## config.mk

```make
export PLATFORM = ihp-sg13g2
export DESIGN_NAME = coco_dac_mux
export DESIGN_NICKNAME = d
export VERILOG_FILES = /design/src/rtl/coco_dac_mux.sv
export SDC_FILE = /design/constraint.sdc
export NUM_CORES = 1
export LEC_CHECK = 0
export BUFFER_PORTS_ARGS = -buffer_cell sg13g2_buf_2
export CORE_AREA = 18 18 133 136
export CTS_CLUSTER_SIZE = 8
export DETAILED_ROUTE_END_ITERATION = 10
export DIE_AREA = 0 0 151 154
export GPL_TIMING_DRIVEN = 0
export PLACE_DENSITY = 0.78
export SLEW_MARGIN = 40
export SYNTH_ARGS = -nofsm -noshare
export SYNTH_HDL_FRONTEND = slang
export SYNTH_SLANG_ARGS = --single-unit
```

## constraint.sdc

```tcl
create_clock -name clk -period 2.5 [get_ports clk]
set_clock_uncertainty 0.1 [all_clocks]
set_input_delay 0.25 -clock clk [delete_from_list [all_inputs] [get_ports clk]]
set_output_delay 0.25 -clock clk [all_outputs]
set_load 0.05 [all_outputs]
```

## src/rtl/coco_dac_mux.sv

```systemverilog
// coco_dac_mux: CoCo sound source mux and joystick comparator DAC.
// Selects the audio source, models comparator settling after DAC/select
// changes, mixes in the 1-bit sound and slew-limits the audio output.
module coco_dac_mux #(
  parameter int                  DAC_BITS  = 6,
  parameter int                  JOY_BITS  = 8,
  parameter int                  AUD_BITS  = 12,
  parameter int                  SETTLE    = 8,
  parameter logic [AUD_BITS-1:0] SND_LEVEL = 12'h400,
  parameter int                  RAMP_STEP = 16
) (
  input  logic                  clk,
  input  logic                  reset,
  input  logic [4*JOY_BITS-1:0] joy_in,
  input  logic [DAC_BITS-1:0]   dac,
  input  logic [AUD_BITS-1:0]   cass_snd,
  input  logic [AUD_BITS-1:0]   cart_snd,
  input  logic                  snden,
  input  logic                  snd,
  input  logic                  selb,
  input  logic                  sela,
  output logic                  hilo,
  output logic                  settled,
  output logic [AUD_BITS-1:0]   sound
);

  localparam int CNT_W = (SETTLE > 0) ? $clog2(SETTLE + 1) : 1;
  localparam logic [CNT_W-1:0] CNT_MAX = CNT_W'(SETTLE);
  // A step wider than the output range behaves like "jump to target".
  localparam int unsigned AUD_MAX = (2 ** AUD_BITS) - 1;
  localparam int unsigned STEP_CLAMP =
    (RAMP_STEP > AUD_MAX) ? AUD_MAX : RAMP_STEP;
  localparam logic [AUD_BITS-1:0] STEP = STEP_CLAMP[AUD_BITS-1:0];

  // Saturating add evaluated one bit wider than the audio path.
  function automatic logic [AUD_BITS-1:0] sat_add(
    input logic [AUD_BITS-1:0] a,
    input logic [AUD_BITS-1:0] b
  );
    logic [AUD_BITS:0] s;
    s = {1'b0, a} + {1'b0, b};
    return s[AUD_BITS] ? {AUD_BITS{1'b1}} : s[AUD_BITS-1:0];
  endfunction

  // Move cur toward tgt by at most STEP, never overshooting.
  function automatic logic [AUD_BITS-1:0] slew(
    input logic [AUD_BITS-1:0] cur,
    input logic [AUD_BITS-1:0] tgt
  );
    logic [AUD_BITS-1:0] diff;
    if (RAMP_STEP == 0) return tgt;
    if (tgt > cur) begin
      diff = tgt - cur;
      return (diff > STEP) ? cur + STEP : tgt;
    end
    diff = cur - tgt;
    return (diff > STEP) ? cur - STEP : tgt;
  endfunction

  logic [1:0]          sel;
  logic [JOY_BITS-1:0] axis;
  logic                cmp;
  logic [DAC_BITS-1:0] dac_q;
  logic [1:0]          sel_q;
  logic                chg;
  logic [CNT_W-1:0]    cnt;
  logic [CNT_W-1:0]    cnt_nxt;
  logic [AUD_BITS-1:0] dac_ext;
  logic [AUD_BITS-1:0] base;
  logic [AUD_BITS-1:0] target;

  assign sel = {selb, sela};

  // Axis pick, comparator and change detection.
  always_comb begin
    axis = joy_in[JOY_BITS-1:0];
    case (sel)
      2'd0: axis = joy_in[0*JOY_BITS +: JOY_BITS];
      2'd1: axis = joy_in[1*JOY_BITS +: JOY_BITS];
      2'd2: axis = joy_in[2*JOY_BITS +: JOY_BITS];
      2'd3: axis = joy_in[3*JOY_BITS +: JOY_BITS];
      default: axis = joy_in[JOY_BITS-1:0];
    endcase
    cmp = (axis[JOY_BITS-1 -: DAC_BITS] >= dac);
    chg = (dac != dac_q) || (sel != sel_q);
    if (chg)
      cnt_nxt = CNT_MAX;
    else if (cnt != '0)
      cnt_nxt = cnt - CNT_W'(1);
    else
      cnt_nxt = cnt;
  end

  // Settle counter; hilo only samples the comparator once the count is spent.
  always_ff @(posedge clk) begin
    if (reset) begin
      dac_q   <= '0;
      sel_q   <= '0;
      cnt     <= CNT_MAX;
      settled <= (SETTLE == 0);
      hilo    <= 1'b0;
    end else begin
      dac_q   <= dac;
      sel_q   <= sel;
      cnt     <= cnt_nxt;
      settled <= (cnt_nxt == '0) && !chg;
      if (!chg && cnt == '0)
        hilo <= cmp;
    end
  end

  // Audio target: selected source plus the optional 1-bit sound level.
  always_comb begin
    dac_ext = AUD_BITS'(dac) << (AUD_BITS - DAC_BITS);
    base    = '0;
    if (snden) begin
      case (sel)
        2'd0:    base = dac_ext;
        2'd1:    base = cass_snd;
        2'd2:    base = cart_snd;
        default: base = '0;
      endcase
    end
    target = snd ? sat_add(base, SND_LEVEL) : base;
  end

  // Slew-limited audio output.
  always_ff @(posedge clk) begin
    if (reset)
      sound <= '0;
    else
      sound <= slew(sound, target);
  end

endmodule

```

Word level (Yosys, flattened, before mapping)

Index checks and enable logic that the tools add are counted.

Flip-flop bits (word level): 26
Input port bits: 68

$add $sub $neg: 6
Magnitude comparators: 4
Eq/ne operators: 5
Mux-type cells: 13
Reductions and logical operators: 8

Operator list:

| kind                   | count |
|---|---|
| $mux 12                | 7 |
| $pmux 12 s3            | 1 |
| $pmux 8 s4             | 1 |
| $gt 12x5->1 const B    | 2 |
| $sub 12x12->12         | 2 |
| $add 12x11->13 const B | 1 |
| $add 12x5->12 const B  | 1 |
| $gt 12x12->1           | 1 |
| $sub 12x5->12 const B  | 1 |
| $logic_not 4->1        | 2 |
| $mux 4                 | 2 |
| $ge 6x6->1             | 1 |
| $ne 6x6->1             | 1 |
| $eq 2x2->1 const B     | 2 |
| $reduce_bool 4->1      | 1 |
| $sub 4x1->4 const B    | 1 |
| $eq 2x1->1 const B     | 1 |
| $logic_and 1x1->1      | 2 |
| $logic_not 2->1        | 1 |
| $mux 1                 | 2 |
| $ne 2x2->1             | 1 |
| $logic_not 1->1        | 1 |
| $logic_or 1x1->1       | 1 |

Logic depth before layout (Yosys ltp)

Gate-level depths: netlist (run 1).

Depth in word-level cells: 11
Depth in mapped cells: 17
Gate-level depth less buffers: 12

Worst setup path after synthesis (run 1)

No wires, ideal clock.

Kind: input to register
Start: input port sela
End: register sound[1]
Library setup time: 0.126 ns
Data arrival time: 2.221 ns
Required time: 2.274 ns
Slack: 0.053 ns
Stages: 16
Path buffers: 4
Path through: buf_16 mux2_2 nand3_1 a22oi_1 buf_4 o21ai_1 a22oi_1 buf_2 nand3_1 mux2_1 and4_1 nand4_1 o21ai_1 buf_4 and4_1 nor3_2

Cells in the longest elaborated chain, start to end: 11

RTL lines:

| element                                  | RTL line | RTL |
|---|---|---|
| start, declared                          | 21       | `input logic sela,` |
| $eq 2x2->1, or another cell as far along | 117      | `case (sel)` |
| $pmux 12 s3 *                            | 117      |  |
| $mux 12 *                                | 116      | `if (snden) begin` |
| $add 12x11->13                           | 41       | `s = {1'b0, a} + {1'b0, b};` |
| $mux 12                                  | 42       | `return s[AUD_BITS] ? {AUD_BITS{1'b1}} : s[AUD_BITS-1:0];` |
| $mux 12 *                                | 124      | `target = snd ? sat_add(base, SND_LEVEL) : base;` |
| $sub 12x12->12                           | 53       | `diff = tgt - cur;` |
| $gt 12x5->1                              | 54       | `return (diff > STEP) ? cur + STEP : tgt;` |
| $mux 12                                  | 54       |  |
| $mux 12                                  | 52       | `if (tgt > cur) begin` |
| $mux 12 *                                | 56       | `diff = cur - tgt;` |
| end signal, assigned                     | 132      | `sound <= slew(sound, target);` |
| end, declared                            | 24       | `output logic [AUD_BITS-1:0] sound` |

Every way passes the cells marked *; elsewhere a longest branch is shown, timed or not. The select of a mux whose other input is x is not followed.
A chain may end at the register's enable or synchronous reset.

Final worst setup path (run 1)

Start: input port sela
End: register sound[6]

The elaborated chain is that of the path after synthesis.

==> flow_metrics.tcl, run 1 <==
set metrics [dict create \
    core_um2 13000 \
    fp.dieH_um 154 \
    final_layout_size_suffix_gt1_share_pct 24.1 \
    slowest_delay_ns 0.19 \
    design_area_um2 9730 \
    syn_area_per_cell_um2 12.3 \
    grt.overflow.total 0 \
    cts_made_buffers 5 \
    yosys_warnings 1 \
    ys.flop_type "dfrbpq_1" \
    well_tap_count 0 \
    cts_tree "built" \
    antenna_cells 0 \
    die_w_um 151 \
    viasPerCell 7.03 \
    rows 30 \
    dieArea_um2 23300 \
    critical_path.startpoint "sela" \
    cts_hold_buf 0 \
    syn_area_um2 6990 \
    end_kind "register" \
    finalWorstSetupSlack_ns -0.279 \
    wl_metal4_mm 3.37 \
    start_kind "input port" \
    h-tree-depth 2 \
    path_cells "buf_16, buf_16, buf_16, mux2_2, and3_1, o21ai_1, buf_1, buf_1, nand3_1, buf_2, a22oi_1, buf_2, nand3_1, buf_2, mux2_1, a221oi_1, nand4_1, buf_2, buf_8, o21ai_1, nand3_1, a221oi_1" \
    cpMaxStageDelayCell "a221oi_1" \
    wire_per_inst_um 28.8 \
    hp-start "reset" \
    status "finished with violations" \
    relSlewSlack_pct 86.7 \
    final_common_cell "buf_1" \
    clockBufferDepth 2 \
    routed_wl_mm 23.0 \
    clock.fmax_mhz 360 \
    fin_nets 865 \
    first_pass_iters 5 \
    critPathKind "input port to register" \
    yosysSeqAreaShare_pct 18.2 \
    clk_pin_slew_ns 0.06 \
    grt.total_usage_pct 13.1 \
    final.setup.tns_ns -2.41 \
    grt_start_max_net_pins 9 \
    cp.required_ns 2.45 \
    io_buffer_count 70 \
    drtAntennaViolNets 0 \
    powerDensity_nw_per_um2 337 \
    cp_top_family "buffers and inverters" \
    grt_pass1_vias 5202 \
    start_util_pct 53.7 \
    final_cell_mix "110 x buf_1, 100 x buf_2, 43 x o21ai_1" \
    cp.arrival_ns 2.73 \
    dp_hpwl_mm 16.2 \
    worst_pin_slew_ns 0.335 \
    crit-reg2reg-launch "sound[5]$_SDFF_PP0_" \
    drtIter0Drc 679 \
    fin_crit_sh_pct 111 \
    vias 5601 \
    grt_pass1_wl_mm 35.0 \
    rsz0062_at_grt "yes" \
    violations "setup timing" \
    irDropWorstVdd_v 0.00583 \
    syn_to_final_growth_pct 39.2 \
    pin_count 82 \
    top_layer "Metal5" \
    finalHoldViolations 0 \
    ys_types 38 \
    drc 0 \
    drv_cap 0 \
    cpMostUsedCell "buf_2" \
    dp_cells 691 \
    synth_cells 568 \
    cts.sink_count 26 \
    p_leak_nw 288 \
    antenna_found_initial 0 \
    crit_path_max_fanout 8 \
    hold_class "input port to register" \
    wl_metal2_mm 10.3 \
    setup_viol 12 \
    worst-path-buf-inv 10 \
    ctsRootBufferMaster "buf_4" \
    min_period_ns 2.78 \
    clk_latency_ns 0.21 \
    drv_fanout 0 \
    placed_area_um2 8010 \
    stdcell_count 797 \
    metal3WireLength_mm 9.18 \
    ys_ff_latch 26 \
    place.gp.congestion 0.601 \
    slew_viol_final 0 \
]
-- state kept, by name (all words and copies together), names as in the netlist --
signal,flops
dac_q,6
sel_q,2
hilo,1
settled,1
sound,12
cnt,4
-- cell families (layout without fill, tap and decap cells) --
family / after synthesis / in the layout / synth area share [%]
and+or+nand+nor: 265 / 265 / 35.2
AOI/OAI and AO/OA: 165 / 165 / 25.4
buffers and inverters: 64 / 268 / 8.41
DFF: 26 / 26 / 18.2
xor gates and xnor gates: 25 / 25 / 5.19
muxes: 22 / 22 / 7.48
other: 1 / 26 / 0.104
-- worst paths after layout --
path                         end  slack [ns]  cells after the start
max          sound[6]$_SDFF_PP0_       -0.28                     22
min reg2reg    cnt[0]$_SDFF_PP0_        0.21                      1
max reg2reg  sound[6]$_SDFF_PP0_       -0.22                     15
min          sound[9]$_SDFF_PP0_        0.12                      2
-- through the flow --
| stage | hold slack [ns] | setup WS (ns) | utilization (%) | power, mW |
|---|---|---|---|---|
| finish | 0.116 | -0.279 | 74.8 | 3.27 |
| global route | 0.0940 | -0.393 | 74.8 | 3.45 |
| CTS | 0.101 | -0.0881 | 72.7 | 3.06 |
| detailed placement | 0.201 | -1.48 | 61.6 | 2.50 |
| global placement | 0.185 | -0.628 | 60.0 | 2.42 |
| floorplan | 0.168 | 0.0533 | - | 2.02 |
-- routing by layer --
metal   vias up  track usage, %
Metal5        -               0
Metal1     2534               -
Metal3      529            18.5
Metal4       32            2.36
Metal2     2506            33.0
-- what timing repair did --
item / 4_1_cts / 5_1_grt
pin swaps: 69 / 32
gates resized for setup: 113 / 14
setup endpoints to repair: 12 / 12
setup buffers: 81 / 23
-- where the power goes --
group	total, mW	switching (mW)	internal, mW
Clock	0.194	0.116	0.0771
Combinational	2.40	1.38	1.02
Sequential	0.682	0.0233	0.659
-- layout make-up --
type | instances | area [um2]
clock inverter | 2 | 10.9
inverter | 16 | 88.9
sequential | 26 | 1270
tie | 26 | 189
clock buffer | 5 | 72.6
timing repair buffer | 199 | 2120
fill | 564 | 3280
multi-input combinational | 477 | 5350
buffer | 46 | 626
-- synthesized netlist by cell type (2+ instances only) --
cell type  number  area (um2)
and2_1         26         236
buf_4           7         102
a21oi_2         4        58.1
nand3_1        29         263
or4_1           2        29.0
mux2_1         14         254
and3_1          7        88.9
inv_1          16        87.1
nor2b_2         2        25.4
a21o_1         21         267
nand3b_1       11         140
xnor2_1        24         348
nor2_1         41         298
and4_1          8         116
buf_1          29         210
buf_2           8        72.6
a221oi_1       27         392
mux2_2          2        39.9
nor3_1         29         263
or3_1           7        88.9
nor4_1         12         131
nand2_1        44         319
or2_1           4        36.3
buf_8           3        70.8
a22oi_1        20         217
nand2b_1       12         109
a21oi_1        50         454
nor2b_1        21         191
dfrbpq_1       26        1270
mux4_1          6         229
nand4_1         7        76.2
o21ai_1        43         390
Power figures use the tool's default switching activity.
==> run 2, diff against run 1 <==
CORE_AREA = 18 18 123 147   (was 18 18 133 136)
DIE_AREA = 0 0 141 165   (was 0 0 151 154)
REMOVE_ABC_BUFFERS = 1   (was default)
==> run 2 against run 1 <==
The flow still finishes with violations (setup timing). Non-clock buffer count fell by 32. Cell area fell by 7.3%. Clock-buffer cell count is the same. Worst hold slack improved by 0.0096 ns. Core utilization down 5.7 points. Fmax shrank 3.6%. Global-route usage decreased by 0.79 points. Die area barely moved. Sequential power increased by 3.2%. Sequential share of layout area rose by 1.0 points. Via count down 2.7%. Final cell count shrank 4.0%. Largest cell class unchanged.
==> flow_metrics.tcl, run 2 (synthesis results as in run 1) <==
set metrics [dict create \
    die_w_um 141 \
    final_cell_mix "95 x buf_1, 94 x buf_2, 48 x a21oi_1" \
    rows 33 \
    clock.fmax_mhz 347 \
    violations "setup timing" \
    crit-reg2reg-launch "sound[6]$_SDFF_PP0_" \
    cp.arrival_ns 2.85 \
    rr_endpoint "sound[6]$_SDFF_PP0_" \
    final_layout_size_suffix_gt1_share_pct 19.2 \
    start_kind "input port" \
    utilization_pct 69.1 \
    critPathKind "input port to register" \
    wire_per_inst_um 28.5 \
    hold_class "input port to register" \
    io_buffer_count 73 \
    routed_wl_mm 21.8 \
    endpoint "sound[6]$_SDFF_PP0_" \
    pin_count 82 \
    cts_made_buffers 5 \
    slew_viol_final 0 \
    drtIter0Drc 634 \
    grt_pass1_wl_mm 32.1 \
    status "finished with violations" \
    drtAntennaViolNets 0 \
    drv_fanout 0 \
    relSlewSlack_pct 86.7 \
    clk_pin_slew_ns 0.07 \
    ff2ff_path_depth 14 \
    r2r_setup_slack_ns -0.20 \
    fillers 651 \
    dp_cells 668 \
    syn_to_final_growth_pct 29.0 \
    grt.total_usage_pct 12.3 \
    ctsRootBufferMaster "buf_4" \
    stdcell_count 765 \
    worst_pin_slew_ns 0.335 \
    cp.required_ns 2.47 \
    grt.overflow.total 0 \
    dieArea_um2 23300 \
    drv_cap 0 \
    h-tree-depth 2 \
    placed_area_um2 7700 \
    design_area_um2 9020 \
    p_leak_nw 313 \
    antenna_cells 0 \
    start_util_pct 53.6 \
    irDropWorstVdd_v 0.00310 \
    fin_crit_sh_pct 115 \
    grt_pass1_vias 4901 \
    fin_nets 833 \
    well_tap_count 0 \
    regMostFlops "sound" \
    crit_path_max_fanout 8 \
    grt_start_max_net_pins 9 \
    largest_reg_flops 12 \
    end_kind "register" \
    core_um2 13100 \
    finalWorstSetupSlack_ns -0.383 \
    place.gp.congestion 0.556 \
    vias 5450 \
    antenna_found_initial 0 \
    finalHoldViolations 0 \
    final_common_cell "buf_1" \
    dp_hpwl_mm 15.1 \
    largest_registers "sound: 12 flops, dac_q: 6 flops, cnt: 4 flops" \
    hold_depth 2 \
    viasPerCell 7.12 \
    final.setup.tns_ns -4.12 \
    min_period_ns 2.88 \
    clockBufferDepth 2 \
    setup_viol 12 \
    cts.sink_count 26 \
    drc 0 \
    clk_latency_ns 0.21 \
    powerDensity_nw_per_um2 370 \
    cts_tree "built" \
    critical_path.startpoint "snden" \
    rsz0062_at_grt "yes" \
    fp.dieH_um 165 \
    first_pass_iters 5 \
]
## run 2: cell types whose count changed in the layout (fill, tap and decap cells not counted), sizes merged
cell / delta
buf: -32
## run 2: layout make-up
| cell class | instances | area [um2] | share of cell area [%] |
|---|---|---|---|
| Clock inverter | 2 | 10.9 | 0.121 |
| Tie cell | 26 | 189 | 2.09 |
| Multi-Input combinational cell | 477 | 5220 | 57.9 |
| Inverter | 16 | 87.1 | 0.966 |
| Clock buffer | 5 | 72.6 | 0.805 |
| Timing Repair Buffer | 213 | 2160 | 23.9 |
| Sequential cell | 26 | 1270 | 14.1 |
## run 2: report_power, final
part / switching [mW] / internal [mW] / total, mW
Combinational: 1.46 / 0.970 / 2.43
Sequential: 0.0336 / 0.671 / 0.704
Clock: 0.121 / 0.0773 / 0.199
## run 2: what timing repair did
action                                  CTS  global route
gates resized for setup                  70            14
hold buffers                              0             0
endpoints found under the setup margin   12            12
gates cloned                              0             0
pin swaps                                47            33
setup buffers                            76            19
## run 2: critical path, cell delays in order
cell	delay (ns)
buf_2	0.08
buf_8	0.09
buf_8	0.08
nor2b_2	0.15
nand3_1	0.14
a22oi_1	0.18
buf_2	0.14
buf_8	0.09
o21ai_1	0.13
a22oi_1	0.17
nand3_1	0.17
buf_2	0.13
mux2_1	0.14
and4_1	0.19
nand4_1	0.17
buf_1	0.12
buf_2	0.08
o21ai_1	0.11
nand3_1	0.10
a221oi_1	0.16
## run 2: worst min-delay path by stage
| stage | startpoint | to |
|---|---|---|
| finish | dac[0] | dac_q[0]$_SDFF_PP0_ |
| global placement | cnt[0]$_SDFF_PP0_ | cnt[0]$_SDFF_PP0_ |
| global route | dac[0] | dac_q[0]$_SDFF_PP0_ |
| floorplan | cnt[0]$_SDFF_PP0_ | cnt[0]$_SDFF_PP0_ |
| CTS | dac[0] | dac_q[0]$_SDFF_PP0_ |
| detailed placement | cnt[0]$_SDFF_PP0_ | cnt[0]$_SDFF_PP0_ |
## run 2: stage by stage
stage | total power [mW] | hold WS [ns] | setup WS [ns]
after floorplan | 2.00 | 0.168 | -0.865
after global placement | 2.41 | 0.186 | -2.33
after detailed placement | 2.67 | 0.203 | -1.68
after CTS | 3.12 | 0.119 | -0.136
after global routing | 3.53 | 0.116 | -0.452
final | 3.33 | 0.126 | -0.383
## run 2: layer usage
| metal | global-route usage (%) | wire, um |
|---|---|---|
| Metal2 | 32.2 | 9710 |
| Metal5 | 0 | 205 |
| Metal4 | 3.29 | 3820 |
| Metal3 | 16.1 | 8050 |
==> run 3, diff against run 2 <==
ABC_AREA = 1   (was default)
CORE_AREA = 18 18 113 135   (was 18 18 123 147)
DIE_AREA = 0 0 131 153   (was 0 0 141 165)
PLACE_DENSITY = 0.76   (was 0.78)
==> run 3 against run 2 <==
The run now ends clean. Largest power group unchanged. Sequential power up 3.7%. Sequential share of layout area up 4.7 points. Combinational power down 33%. Total power down 24%. Routed wire length down 41%. Flip-flop and latch count unchanged. Critical path type unchanged.
==> flow_metrics.tcl, run 3 <==
set metrics [dict create \
    p_leak_nw 274 \
    synth_comb_area_leader "simple AND/OR/NAND/NOR gates" \
    cp.required_ns 2.49 \
    synth-simple-area-share_pct 47.2 \
    place.gp.congestion 0.602 \
    antenna_cells 0 \
    clock.fmax_mhz 423 \
    relSlewSlack_pct 89.4 \
    cp.arrival_ns 2.35 \
    whs_ns 0.109 \
    drv_fanout 0 \
    grt_pass1_vias 3400 \
    fp.dieH_um 153 \
    wl_metal4_um 780 \
    synth_top_area_share_pct 23.7 \
    wire_per_inst_um 20.3 \
    fin_nets 701 \
    well_tap_count 0 \
    synth_area_leaders "dfrbpq_1 24%, nand2_1 16%, nor2_1 9.1%" \
    rows 30 \
    die_w_um 131 \
    status "finished clean" \
    regMostFlops "sound" \
    cts.sink_count 26 \
    p_clk_share_pct 6.8 \
    cts_made_buffers 5 \
    drtIter0Drc 251 \
    viasPerCell 5.59 \
    drc 0 \
    fillers 659 \
    cpMostUsedCell "nand2_2" \
    clockBufferDepth 2 \
    multiInputGateArea_um2 3750 \
    final_layout_size_suffix_gt1_share_pct 25.3 \
    synth_compound_area_share_pct 12.5 \
    slowest_delay_ns 0.14 \
    antenna_found_initial 0 \
    synth_xor_xnor_area_share_pct 8.38 \
    start_kind "input port" \
    cts_tree "built" \
    hold_class "input port to register" \
    ys.flop_type "dfrbpq_1" \
    p_int_mw 1.39 \
    slew_viol_final 0 \
    pre_cts_slack_ns -0.667 \
    io_buffer_count 73 \
    power_frac_seq_pct 28.9 \
    syn_area_per_cell_um2 10.9 \
    grt.total_usage_pct 8.59 \
    wl_metal2_mm 6.91 \
    synth_cells 492 \
    grt_start_max_net_pins 9 \
    ctsRootBufferMaster "buf_4" \
    worst_pin_slew_ns 0.265 \
    drv_cap 0 \
    ys_ff_latch 26 \
    min_period_ns 2.36 \
    vias 3541 \
    muxShareOfSynthArea_pct 0 \
    drtAntennaViolNets 0 \
    irDropWorstVdd_v 0.00512 \
    synth_commonest_cells "115 x nand2_1, 67 x nor2_1, 46 x inv_1" \
    p_sw_mw 1.14 \
    ys_types 28 \
    core_um2 10700 \
    seqCellArea_um2 1270 \
    grt.overflow.total 0 \
    largest_registers "sound: 12 flops, dac_q: 6 flops, cnt: 4 flops" \
    cts_hold_buf 0 \
    routed_wl_mm 12.8 \
    utilization_pct 63.0 \
    h-tree-depth 2 \
    synth_largest_area_cell "dfrbpq_1" \
    cpMaxStageDelayCell "buf_4" \
    metal3WireLength_mm 5.16 \
    largest_reg_flops 12 \
    finalWorstSetupSlack_ns 0.136 \
    final_cell_mix "104 x nand2_1, 77 x buf_2, 60 x nor2_1" \
    end_kind "register" \
    powerDensity_nw_per_um2 374 \
    syn_area_um2 5370 \
    final_common_cell "nand2_1" \
    finalPower_mw 2.52 \
    yosys_warnings 1 \
    swShare_pct 45.0 \
    finalHoldViolations 0 \
    crit_path_max_fanout 8 \
    dp_hpwl_mm 10.4 \
    first_pass_iters 4 \
    syn_to_final_growth_pct 25.7 \
    start_util_pct 50.1 \
    pin_count 82 \
    critPathKind "input port to register" \
    clk_pin_slew_ns 0.05 \
    clk_latency_ns 0.20 \
    placed_area_um2 6170 \
    comb_power_share_pct 64.3 \
    design_area_um2 6750 \
    setup_viol 0 \
    yosysSeqAreaShare_pct 23.7 \
    grt_pass1_wl_mm 20.0 \
    fin_crit_sh_pct 94.6 \
    yosysMostFrequentCell "nand2_1" \
    dieArea_um2 20000 \
]
==> run 3: cell families after synthesis <==
family / Yosys count
AOI/OAI and AO/OA: 65
xor gates and xnor gates: 31
DFF: 26
other: 1
and+or+nand+nor: 307
buffers and inverters: 62
==> run 3: path summary, 6_finish.rpt <==
kind                                     startpoint               endpoint  slack (ns)  cells after the start
worst max-delay path                           sela  sound[2]$_SDFFE_PP0P_        0.14                     26
worst max register to register  sound[4]$_SDFF_PP0_  sound[2]$_SDFFE_PP0P_        0.54                     19
worst min register to register    cnt[0]$_SDFF_PP0_      cnt[0]$_SDFF_PP0_        0.20                      1
worst min-delay path                           selb    sel_q[1]$_SDFF_PP0_        0.11                      3
==> run 3: per-stage QoR <==
step	setup TNS (ns)	instances
after floorplan	0	505
after global placement	-7.05	578
after detailed placement	-7.62	591
after CTS	0	612
after global routing	-0.330	633
final	0	633
==> run 3: final cells by class <==
class	instances	area share (%)
clock buffer	5	1.07
sequential	26	18.9
timing repair buffer	121	17.2
tie	26	2.79
multi-input combinational	403	55.5
inverter	50	4.38
clock inverter	2	0.161
==> run 3: layer usage <==
| layer | global-route usage (%) | vias up | part of all wire, % |
|---|---|---|---|
| Metal1 | - | 1854 | - |
| Metal2 | 23.3 | 1555 | 54 |
| Metal3 | 12.2 | 132 | 40 |
| Metal4 | 0.329 | 0 | 6.1 |
| Metal5 | 0 | - | 0 |
==> run 3: what timing repair did <==
item / 4_1_cts / 5_1_grt
gates cloned: 0 / 0
setup buffers: 15 / 21
resized for setup: 8 / 39
endpoints found under the setup margin: 12 / 12
pin swaps: 6 / 17
==> run 3: power by group through the flow <==
stage               logic (mW)  clock network [mW]  registers (mW)
finish                    1.62               0.171           0.730
global route              1.81               0.196           0.741
CTS                       1.49               0.174           0.728
detailed placement        1.43                   0           0.736
global placement          1.40                   0           0.734
floorplan                 1.00                   0           0.836
==> run 3: worst max-delay path, delay by kind of cell <==
family                 cells  cell delay [ns]
AO/OA/AOI/OAI              1             0.12
XOR/XNOR                   1             0.14
buffers and inverters      8             0.73
AND/OR/NAND/NOR           16             1.12
